$ cat config.mk
export PLATFORM = ihp-sg13g2
export DESIGN_NAME = rr_arb_requester_flat
export DESIGN_NICKNAME = d
export VERILOG_FILES = /design/src/rtl/rr_arb_pkg.sv /design/src/rtl/rr_arb_requester_if.sv /design/src/rtl/rr_arb_client_slot.sv /design/src/rtl/rr_arb_requester.sv /design/src/flat_wrapper.sv
export SDC_FILE = /design/constraint.sdc
export NUM_CORES = 1
export LEC_CHECK = 0
export BUFFER_PORTS_ARGS = -buffer_cell sg13g2_buf_2
export CORE_MARGIN = 20
export CORE_UTILIZATION = 50
export DETAILED_ROUTE_END_ITERATION = 8
export PLACE_DENSITY = 0.71
export SLEW_MARGIN = 20
export SYNTH_ARGS = -nofsm -noshare
export SYNTH_HDL_FRONTEND = slang
export SYNTH_SLANG_ARGS = --single-unit
$ cat constraint.sdc
create_clock -name clock -period 1.55 [get_ports clock]
set_input_delay 0.2325 -clock clock [delete_from_list [all_inputs] [get_ports clock]]
set_output_delay 0.2325 -clock clock [all_outputs]
set_load 0.01 [all_outputs]
$ cat src/rtl/rr_arb_pkg.sv
`default_nettype none
// ============================================================================
// Module : rr_arb_pkg
// Purpose: Shared constants and types for the round-robin arbiter and its
//          client-side requester (default client count, pending-count width,
//          starvation bound, and the client bit-vector type).
// Ports  : none (package)
// Rev    : 1.0  initial release
// ============================================================================
package rr_arb_pkg;

  localparam int CLIENTS_DEF  = 32;
  localparam int CNT_W_DEF    = 4;
  localparam int MAX_WAIT_DEF = 31;

  // One bit per client; shared with rr_arbiter so both ends agree on width.
  typedef logic [CLIENTS_DEF-1:0] client_vec_t;

endpackage : rr_arb_pkg
`default_nettype wire

$ cat src/rtl/rr_arb_requester_if.sv
`default_nettype none
// ============================================================================
// Module : rr_arb_requester_if
// Purpose: Bundle of the requester <-> arbiter/client signals.
// Ports  : push, grant, stall      -> into the requester
//          request, full, overflow,
//          starve, grant_err       <- out of the requester
//          modport slave  : requester view
//          modport master : driver/observer view (clients + arbiter side)
// Rev    : 1.0  initial release
// ============================================================================
interface rr_arb_requester_if
  import rr_arb_pkg::*;
#(
  parameter int CLIENTS = CLIENTS_DEF
) ();

  logic [CLIENTS-1:0] push;
  logic [CLIENTS-1:0] grant;
  logic               stall;
  logic [CLIENTS-1:0] request;
  logic [CLIENTS-1:0] full;
  logic [CLIENTS-1:0] overflow;
  logic [CLIENTS-1:0] starve;
  logic               grant_err;

  modport slave (
    input  push, grant, stall,
    output request, full, overflow, starve, grant_err
  );

  modport master (
    output push, grant, stall,
    input  request, full, overflow, starve, grant_err
  );

endinterface : rr_arb_requester_if
`default_nettype wire

$ cat src/rtl/rr_arb_client_slot.sv
`default_nettype none
// ============================================================================
// Module : rr_arb_client_slot
// Purpose: State for one client: saturating pending-request counter, wait
//          counter, and sticky overflow / starvation flags.
// Ports  : clock, reset         clock and synchronous active-high reset
//          push                 add one pending request
//          grant                this client's grant bit from the arbiter
//          stall                arbiter stall, freezes the wait counter
//          request              pending count non-zero
//          full                 pending count at maximum
//          overflow             sticky: push dropped because full
//          starve               sticky: waited beyond MAX_WAIT cycles
// Rev    : 1.0  initial release
// ============================================================================
module rr_arb_client_slot
  import rr_arb_pkg::*;
#(
  parameter int CNT_W    = CNT_W_DEF,
  parameter int MAX_WAIT = MAX_WAIT_DEF
) (
  input  wire logic clock,
  input  wire logic reset,
  input  wire logic push,
  input  wire logic grant,
  input  wire logic stall,
  output logic      request,
  output logic      full,
  output logic      overflow,
  output logic      starve
);

  localparam int                WAIT_W       = $clog2(MAX_WAIT + 2);
  localparam logic [CNT_W-1:0]  C_CNT_MAX    = '1;
  localparam logic [CNT_W-1:0]  C_CNT_ONE    = CNT_W'(1);
  localparam logic [WAIT_W-1:0] C_WAIT_MAX   = '1;
  localparam logic [WAIT_W-1:0] C_WAIT_ONE   = WAIT_W'(1);
  localparam logic [WAIT_W-1:0] C_WAIT_LIMIT = WAIT_W'(MAX_WAIT);

  logic [CNT_W-1:0]  r_pend_cnt;
  logic [WAIT_W-1:0] r_wait_cnt;
  logic              r_overflow;
  logic              r_starve;

  logic [CNT_W-1:0]  w_pend_nxt;
  logic [WAIT_W-1:0] w_wait_nxt;
  logic              w_ret;
  logic              w_wait_inc;
  logic              w_ovf_set;
  logic              w_starve_set;

  assign request = (r_pend_cnt != '0);
  assign full    = (r_pend_cnt == C_CNT_MAX);

  // A grant only retires something if a request is actually outstanding.
  assign w_ret      = grant & request;
  assign w_wait_inc = request & ~w_ret & ~stall;

  always_comb begin
    w_pend_nxt = r_pend_cnt;
    w_ovf_set  = 1'b0;
    if (push && !w_ret) begin
      if (full) begin
        w_ovf_set = 1'b1;             // saturate instead of wrapping
      end else begin
        w_pend_nxt = r_pend_cnt + C_CNT_ONE;
      end
    end else if (!push && w_ret) begin
      w_pend_nxt = r_pend_cnt - C_CNT_ONE;
    end
    // push & ret: one in, one out -> unchanged, even when full
  end

  always_comb begin
    w_wait_nxt = r_wait_cnt;
    if (!request || w_ret) begin
      w_wait_nxt = '0;
    end else if (!stall && (r_wait_cnt != C_WAIT_MAX)) begin
      w_wait_nxt = r_wait_cnt + C_WAIT_ONE;
    end
  end

  assign w_starve_set = w_wait_inc && (r_wait_cnt == C_WAIT_LIMIT);

  always_ff @(posedge clock) begin
    if (reset) begin
      r_pend_cnt <= '0;
      r_wait_cnt <= '0;
      r_overflow <= 1'b0;
      r_starve   <= 1'b0;
    end else begin
      r_pend_cnt <= w_pend_nxt;
      r_wait_cnt <= w_wait_nxt;
      if (w_ovf_set)    r_overflow <= 1'b1;
      if (w_starve_set) r_starve   <= 1'b1;
    end
  end

  assign overflow = r_overflow;
  assign starve   = r_starve;

  // An ungranted request must stay up: the arbiter relies on it.
  a_req_hold : assert property (@(posedge clock) disable iff (reset)
    request && !grant |=> request);

  a_wait_idle : assert property (@(posedge clock) disable iff (reset)
    !request |-> (r_wait_cnt == '0));

endmodule : rr_arb_client_slot
`default_nettype wire

$ cat src/rtl/rr_arb_requester.sv
`default_nettype none
// ============================================================================
// Module : rr_arb_requester
// Purpose: Client-side counterpart of the round-robin arbiter. Turns per-client
//          push pulses into a stable request vector, retires requests on grant
//          and flags overflow, starvation and illegal grants (all sticky).
// Ports  : clock, reset   clock and synchronous active-high reset
//          bus (slave)    push/grant/stall in; request/full/overflow/
//                         starve/grant_err out
// Rev    : 1.0  initial release
// ============================================================================
module rr_arb_requester
  import rr_arb_pkg::*;
#(
  parameter int CLIENTS  = CLIENTS_DEF,
  parameter int CNT_W    = CNT_W_DEF,
  parameter int MAX_WAIT = MAX_WAIT_DEF
) (
  input wire logic          clock,
  input wire logic          reset,
  rr_arb_requester_if.slave bus
);

  logic [CLIENTS-1:0] w_request;
  logic [CLIENTS-1:0] w_full;
  logic [CLIENTS-1:0] w_overflow;
  logic [CLIENTS-1:0] w_starve;
  logic               w_grant_bad;
  logic               r_grant_err;

  for (genvar gi = 0; gi < CLIENTS; gi++) begin : g_slot
    rr_arb_client_slot #(
      .CNT_W    (CNT_W),
      .MAX_WAIT (MAX_WAIT)
    ) u_slot (
      .clock    (clock),
      .reset    (reset),
      .push     (bus.push[gi]),
      .grant    (bus.grant[gi]),
      .stall    (bus.stall),
      .request  (w_request[gi]),
      .full     (w_full[gi]),
      .overflow (w_overflow[gi]),
      .starve   (w_starve[gi])
    );
  end

  // Grant legality is checked regardless of stall.
  assign w_grant_bad = !$onehot0(bus.grant) || (|(bus.grant & ~w_request));

  always_ff @(posedge clock) begin
    if (reset) begin
      r_grant_err <= 1'b0;
    end else if (w_grant_bad) begin
      r_grant_err <= 1'b1;
    end
  end

  assign bus.request   = w_request;
  assign bus.full      = w_full;
  assign bus.overflow  = w_overflow;
  assign bus.starve    = w_starve;
  assign bus.grant_err = r_grant_err;

endmodule : rr_arb_requester
`default_nettype wire

$ cat src/flat_wrapper.sv
// flat-port wrapper written by rule: the top's interface ports become plain ports
module rr_arb_requester_flat import rr_arb_pkg::*;
#(
  parameter int CLIENTS  = CLIENTS_DEF,
  parameter int CNT_W    = CNT_W_DEF,
  parameter int MAX_WAIT = MAX_WAIT_DEF
)
  (clock, reset, bus_push, bus_grant, bus_stall, bus_request, bus_full, bus_overflow, bus_starve, bus_grant_err);
  rr_arb_requester_if #(.CLIENTS(CLIENTS)) bus_i ();
  input wire logic clock;
  input wire logic reset;
  input wire logic [$bits(bus_i.push)-1:0] bus_push;
  input wire logic [$bits(bus_i.grant)-1:0] bus_grant;
  input wire logic [$bits(bus_i.stall)-1:0] bus_stall;
  output wire logic [$bits(bus_i.request)-1:0] bus_request;
  output wire logic [$bits(bus_i.full)-1:0] bus_full;
  output wire logic [$bits(bus_i.overflow)-1:0] bus_overflow;
  output wire logic [$bits(bus_i.starve)-1:0] bus_starve;
  output wire logic [$bits(bus_i.grant_err)-1:0] bus_grant_err;
  assign bus_i.push = bus_push;
  assign bus_i.grant = bus_grant;
  assign bus_i.stall = bus_stall;
  assign bus_request = bus_i.request;
  assign bus_full = bus_i.full;
  assign bus_overflow = bus_i.overflow;
  assign bus_starve = bus_i.starve;
  assign bus_grant_err = bus_i.grant_err;
  rr_arb_requester #(.CLIENTS(CLIENTS), .CNT_W(CNT_W), .MAX_WAIT(MAX_WAIT)) u_core (.clock(clock), .reset(reset), .bus(bus_i));
endmodule
==> results of run 1 <==
## metrics by stage
step           cells  worst slack, ns  instance area, µm²  total power, mW  setup TNS [ns]
4_1_cts         3417          0.00990               48600             26.5               0
3_5_place_dp    3350           -0.140               45600             17.2          -0.140
6_report        3417           0.0656               48600             26.4               0
5_1_grt         3417          -0.0104               48600             27.3         -0.0104
2_1_floorplan   3396           0.0310               45700             16.4               0
3_3_place_gp    3350           -0.124               45600             17.1          -0.124
## cells by family after synthesis
| family | Yosys count | synth area share |
|---|---|---|
| AOI/OAI and AO/OA | 478 | 0.110 |
| xor gates and xnor gates | 215 | 0.0728 |
| buffers and inverters | 659 | 0.110 |
| DFF | 385 | 0.440 |
| muxes | 16 | 0.00677 |
| other | 1 | 0.000169 |
| and+or+nand+nor | 1258 | 0.261 |
## state kept, by name, indices dropped and copies added (netlist names)
register	flops
u_core.bus.grant_err	1
u_core.g_slot.u_slot.overflow	32
u_core.g_slot.u_slot.r_pend_cnt	128
u_core.g_slot.u_slot.starve	32
u_core.g_slot.u_slot.r_wait_cnt	192
## critical path, delay by kind of cell (launching register included)
family             cells  cell delay [ns]
AOI/OAI and AO/OA      2             0.28
DFF                    1             0.20
and+or+nand+nor        6             0.89
## final cells by class
class / count / area (µm²)
fillers: 4532 / 35400
clock inverters: 1 / 5.44
clock buffers: 66 / 2990
repair buffers: 456 / 3760
inverters: 157 / 855
flip-flops and latches: 385 / 18900
multi-input cells: 1967 / 19300
tie cells: 385 / 2790
## layer usage
layer   up-vias  GRT usage
Metal1    10500          -
Metal2     8939      0.240
Metal3      592      0.140
Metal4        2    0.00518
Metal5        -          0
## what timing repair did
| action | in CTS | in global routing |
|---|---|---|
| resized for setup | 1 | 7 |
| setup buffers | 0 | 0 |
| hold buffers | 0 | 0 |
| pin swaps | 0 | 3 |
| setup endpoints to repair | 1 | 4 |
## worst max path at each step
stage	startpoint	to	slack [ns]	cells after the start
after floorplan	bus_grant[12]	u_core.bus.grant_err	0.03	9
after global placement	bus_grant[12]	u_core.bus.grant_err	-0.12	9
after detailed placement	bus_grant[12]	u_core.bus.grant_err	-0.14	9
after CTS	u_core.g_slot[18].u_slot.r_pend_cnt[0]	bus_request[18]	0.01	4
after global routing	u_core.g_slot[19].u_slot.r_pend_cnt[0]	u_core.bus.grant_err	-0.01	8
final	u_core.g_slot[19].u_slot.r_pend_cnt[0]	u_core.bus.grant_err	0.07	8
## power breakdown
| group | total [mW] | switching [mW] | internal, mW |
|---|---|---|---|
| clock network | 9.24 | 3.05 | 6.18 |
| registers | 14.0 | 0.165 | 13.9 |
| logic | 3.16 | 1.95 | 1.21 |
## synth_stat cells (all sizes together)
cell / count
a21o: 36
a21oi: 192
a221oi: 30
a22oi: 37
and2: 56
and3: 21
and4: 27
buf: 502
dfrbpq: 385
inv: 157
mux2: 16
nand2: 177
nand2b: 57
nand3: 95
nand3b: 69
nand4: 61
nor2: 370
nor2b: 78
nor3: 189
nor4: 20
o21ai: 183
or2: 15
or3: 20
or4: 3
tiehi: 1
xnor2: 100
xor2: 115
## cells in the final DEF, fill, tap and decap left out, drive strengths merged, types with 100 or more instances in the layout
cell type	instances
a21oi	192
tiehi	385
buf	522
nor3	189
o21ai	183
inv	158
nor2	370
xnor2	100
xor2	115
nand2	177
dfrbpq	385
==> impl_metrics.py, run 1 <==
metrics = {
    "outcome": {
        "status": "completed",
    },
    "critical_path": {
        "cp.required_ns": 1.72,
        "path_max_fanout": 2,
        "slowest_delay_ns": 0.22,
        "r2r_start": "u_core.g_slot[19].u_slot.r_pend_cnt[0]",
        "rrSetupSlack_ns": 0.07,
        "reg2reg_depth": 8,
        "end_kind": "flip-flop",
        "rr_endpoint": "u_core.bus.grant_err",
        "critPathLaunchType": "flip-flop",
        "crit_type": "reg -> reg",
        "cp_slowest_cell": "or4_1",
        "crit_chain": "nor4_2 -> a22oi_1 -> and4_1 -> nand3_1 -> or4_1 -> or4_1 -> nor4_2 -> a21oi_2",
        "arrival_ns": 1.65,
    },
    "synth": {
        "syn_area_mm2": 0.0429,
        "synth_area_leaders": "dfrbpq_1 44%, buf_1 7.9%, nor2_1 6.3%",
        "avgSynthCellArea_um2": 14.2,
        "yosysTopAreaCellShare": 0.440,
        "synth-seq-area-share": 0.440,
        "ys_ff_latch": 385,
        "yosys.area.top_type": "dfrbpq_1",
        "syn_inst": 3012,
        "yosysUniqueCellTypes": 34,
        "yosys_warnings": 1,
    },
    "global_routing": {
        "first_global_vias": 19300,
        "antenna_found_initial": 0,
        "grtUsageTotal": 0.0934,
        "grt_first_pass_wirelength_um": 126000,
        "grt_max_degree": 9,
        "overflow": 0,
    },
    "worst_hold_path": {
        "min-delay-path-class": "in -> reg",
        "min_from": "bus_push[17]",
        "whs_endpoint": "u_core.g_slot[17].u_slot.overflow",
        "whs_path_depth": 3,
    },
    "die": {
        "core_mm2": 0.0840,
        "die_h_um": 333,
        "num_tap_cells": 0,
        "ios": 196,
        "initial_core_util": 0.510,
        "rows": 76,
        "fp.dieW_um": 333,
        "die_area_mm2": 0.111,
    },
    "layout": {
        "drive_gt1_frac": 0.0869,
        "layout.nets": 3477,
        "n_antenna_cell": 0,
        "final_util": 0.579,
        "syn_to_final_growth_pct": 13.4,
    },
    "clock_network": {
        "cts_tree": "done",
        "cts_buffers": 58,
        "clk_root_buffer_cell": "buf_16",
        "cts_buffer_depth": 3,
        "path_clk_slew_ns": 0.03,
        "numClockSinks": 385,
        "ctsHtreeMaxLevel": 3,
        "clkLatencyLatePin_ns": 0.29,
    },
    "drt": {
        "highest_layer": "Metal5",
        "wl_um": 81500,
        "dr.pass1.iters": 5,
        "vias_per_cell": 5.86,
        "drc_errors": 0,
        "metal4_length_um": 3940,
        "wl_metal2_um": 43900,
        "postRouteAntennaNets": 0,
        "drt_iter0_drc": 1014,
        "metal3_length_um": 33700,
        "routed-via-count": 20000,
        "wire_per_inst_um": 23.8,
    },
    "placed_design": {
        "dpl.hpwl_um": 65500,
        "gp_congestion": 0.525,
        "io_buffer_count": 195,
    },
    "power": {
        "power.density_cell_area_mw_per_mm2": 544,
        "power_leakage_nw": 2450,
        "ir_drop_uv": 13300,
    },
    "timing": {
        "fin_crit_sh": 0.958,
        "slew_violations": 0,
        "fmax_mhz": 674,
        "setup_viol": 0,
        "worst_pin_slew_ns": 0.348,
        "drv_fanout": 0,
        "rsz0062_at_grt": "yes",
        "relSlewSlack": 0.861,
        "hold_violations": 0,
        "post-route-min-period_ns": 1.48,
        "hold_slack_ns": 0.158,
        "skew_ns": 0.0100,
    },
    "job": {
        "cap_violations": 0,
    },
}
Power figures use the tool's default switching activity.
==> inputs of run 2 (changes only) <==
- ABC_CLOCK_PERIOD_IN_PS: default -> 1550
- CORE_UTILIZATION: 50 -> 44
- PLACE_DENSITY: 0.71 -> 0.64
- SYNTH_HIERARCHICAL: default -> 1
==> impl_metrics.py, run 2 <==
metrics = {
    "layout": {
        "final_cells": 3781,
        "final_cell_mix": "385 x dfrbpq_1, 385 x tiehi, 343 x nor2_1, 303 x o21ai_1, 245 x buf_1",
        "layout.nets": 3841,
        "largest_reg_flops": 192,
        "n_antenna_cell": 0,
        "syn_to_final_growth_pct": 19.7,
        "largest_register": "u_core/g_slot.u_slot/r_wait_cnt",
        "reg.largest.list": "u_core/g_slot.u_slot/r_wait_cnt (192), u_core/g_slot.u_slot/r_pend_cnt (128)",
        "fin_area_mm2": 0.0519,
        "drive_gt1_frac": 0.108,
    },
    "placed_design": {
        "dp.cells": 3692,
        "dp_slack_ns": -0.804,
        "place_area_mm2": 0.0485,
        "io_buffer_count": 195,
        "dpl.hpwl_um": 68500,
        "gp_congestion": 0.555,
    },
    "die": {
        "fp.dieW_um": 354,
        "die_h_um": 354,
        "die_area_mm2": 0.125,
        "num_tap_cells": 0,
        "ios": 196,
        "rows": 82,
        "core_mm2": 0.0972,
        "initial_core_util": 0.446,
    },
    "drt": {
        "dr.pass1.iters": 5,
        "wire_per_inst_um": 22.8,
        "drc_errors": 0,
        "routed-via-count": 22100,
        "drt_iter0_drc": 1362,
        "wl_um": 86100,
        "vias_per_cell": 5.83,
        "postRouteAntennaNets": 0,
    },
    "timing": {
        "tns_ns": -0.408,
        "worst_pin_slew_ns": 0.255,
        "fmax_mhz": 511,
        "fin_ws_ns": -0.408,
        "relSlewSlack": 0.898,
        "hold_violations": 0,
        "slew_violations": 0,
        "rsz0062_at_grt": "yes",
        "drv_fanout": 0,
        "skew_ns": 0.00790,
        "setup_viol": 1,
        "post-route-min-period_ns": 1.96,
        "fin_crit_sh": 1.26,
    },
    "global_routing": {
        "antenna_found_initial": 0,
        "overflow": 0,
        "grtUsageTotal": 0.0875,
        "first_global_vias": 21700,
        "grt_first_pass_wirelength_um": 136000,
        "grt_max_degree": 9,
    },
    "power": {
        "power_leakage_nw": 3060,
        "ir_drop_uv": 11600,
        "fin_total_pwr_mw": 25.9,
        "power.density_cell_area_mw_per_mm2": 500,
    },
    "outcome": {
        "status": "finished, violations left",
        "violations": "negative setup slack",
    },
    "synth": {
        "yosysMostFrequentCell": "dfrbpq_1",
        "syn_inst": 2946,
        "synth-seq-area-share": 0.435,
        "yosys.area.top_type": "dfrbpq_1",
        "ys_ff_latch": 385,
        "yosysUniqueCellTypes": 36,
        "avgSynthCellArea_um2": 14.7,
        "synth_area_leaders": "dfrbpq_1 44%, o21ai_1 6.3%, nor2_1 5.8%",
        "syn_area_mm2": 0.0433,
        "synth_flop_cell": "dfrbpq_1",
        "yosys-top-cells-count": "385 x dfrbpq_1, 344 x nor2_1, 303 x o21ai_1, 242 x a21oi_1, 207 x inv_1",
        "yosysTopAreaCellShare": 0.435,
        "yosys_warnings": 36,
    },
    "critical_path": {
        "cp_top_family": "buffers and inverters",
        "crit_end": "u_core/bus.grant_err",
        "worst-path-stages": 23,
        "slowest_delay_ns": 0.16,
        "critPathLaunchType": "input pin",
        "cp.required_ns": 1.72,
        "cp_num_buf_inv": 14,
        "crit_type": "in -> reg",
        "crit_chain": "buf_2 -> buf_4 -> o21ai_1 -> buf_2 -> a22oi_1 -> buf_1 -> buf_1 -> buf_1 -> buf_1 -> buf_1 -> buf_1 -> buf_1 -> buf_1 -> buf_1 -> buf_1 -> nand2_1 -> nor2_1 -> buf_1 -> nand4_1 -> nor3_2 -> o21ai_1 -> a221oi_1 -> a21oi_1",
        "rr_endpoint": "u_core/bus.grant_err",
        "end_kind": "flip-flop",
        "startpoint": "bus_grant[5]",
        "reg2reg_depth": 11,
        "r2r_start": "u_core/g_slot[13].u_slot/r_pend_cnt[0]",
        "cpMostUsedCell": "buf_1",
        "path_max_fanout": 7,
        "arrival_ns": 2.13,
        "cp_slowest_cell": "a221oi_1",
        "rrSetupSlack_ns": -0.24,
    },
    "worst_hold_path": {
        "min-delay-path-class": "in -> reg",
    },
    "clock_network": {
        "cts_buffer_depth": 3,
        "clk_root_buffer_cell": "buf_16",
        "path_clk_slew_ns": 0.03,
        "numClockSinks": 385,
        "cts_tree": "done",
        "cts_buffers": 58,
        "hold_buffers": 0,
        "clkLatencyLatePin_ns": 0.29,
        "ctsHtreeMaxLevel": 3,
    },
    "job": {
        "cap_violations": 0,
    },
}
[run 2: cell count changes in the layout (fill, tap and decap cells not counted), moves of 34 or more]
cell / previous run / this run
a21o_1: 36 / 70
inv_1: 158 / 208
nor2b_1: 75 / 171
nand2_1: 177 / 110
a21oi_1: 190 / 242
xnor2_1: 100 / 40
or3_1: 20 / 66
nand3b_1: 69 / 33
nand3_1: 95 / 138
a221oi_1: 30 / 65
xor2_1: 115 / 9
o21ai_1: 183 / 303
nand2b_1: 57 / 175
[run 2: worst reg2reg max path, stage by stage, from the launching register on]
cell	delay [ns]
dfrbpq_1	0.19
or3_1	0.10
nor2_2	0.04
inv_1	0.07
nor2b_1	0.05
nor4_1	0.16
buf_2	0.15
nand4_1	0.25
nor4_1	0.20
nand4_1	0.21
a221oi_1	0.15
a21oi_1	0.08
[run 2: timing repair]
action                                  4_1_cts  5_1_grt
setup buffers                                18        4
pin swaps                                    19       15
endpoints found under the setup margin        1        1
resized for setup                            13        5
hold endpoints to repair                      0        0
[run 2: final cells by class]
cell class,instances,area [µm²]
tie,385,2790
clock inverter,1,5.44
clock buffer,66,2990
multi-input combinational,2253,21900
inverter,207,1130
sequential,385,18900
fill,5579,45300
timing repair buffer,484,4210
[run 2: through the flow]
step / hold slack, ns / utilization
2_1_floorplan: 0.284 / -
3_3_place_gp: 0.282 / 0.499
3_5_place_dp: 0.283 / 0.499
4_1_cts: 0.181 / 0.533
5_1_grt: 0.210 / 0.534
6_report: 0.263 / 0.534
[run 2: metal layers]
layer / vias to the layer above / wire length (µm) / track usage
Metal1: 11800 / - / -
Metal2: 9791 / 43000 / 0.202
Metal3: 481 / 41200 / 0.152
Metal4: 2 / 1870 / 0.000637
Metal5: - / 3 / 0
[run 2: logic make-up after synthesis]
kind of cell              share of synthesized area
muxes                                        0.0138
buffers and inverters                        0.0549
other                                       0.00553
and+or+nand+nor                               0.315
AOI/OAI and AO/OA                             0.159
xor gates and xnor gates                     0.0164
DFF                                           0.435
[run 2: how the worst min path moves through the flow]
stage                                                         to  cells past startpoint                                   from  slack, ns
after floorplan            u_core/g_slot[0].u_slot/r_wait_cnt[2]                      2  u_core/g_slot[0].u_slot/r_wait_cnt[2]       0.28
after global placement           u_core/g_slot[19].u_slot/starve                      2        u_core/g_slot[19].u_slot/starve       0.28
after detailed placement          u_core/g_slot[9].u_slot/starve                      2         u_core/g_slot[9].u_slot/starve       0.28
after CTS                 u_core/g_slot[29].u_slot/r_pend_cnt[2]                      5                           bus_push[29]       0.18
after global routing       u_core/g_slot[9].u_slot/r_pend_cnt[2]                      5                            bus_push[9]       0.21
final                     u_core/g_slot[29].u_slot/r_pend_cnt[2]                      5                           bus_push[29]       0.26
[run 2: power breakdown]
group	internal (mW)	switching, mW	total (mW)
Clock	6.18	3.07	9.26
Combinational	1.26	1.71	2.97
Sequential	13.6	0.0676	13.7
Total	21.1	4.85	25.9
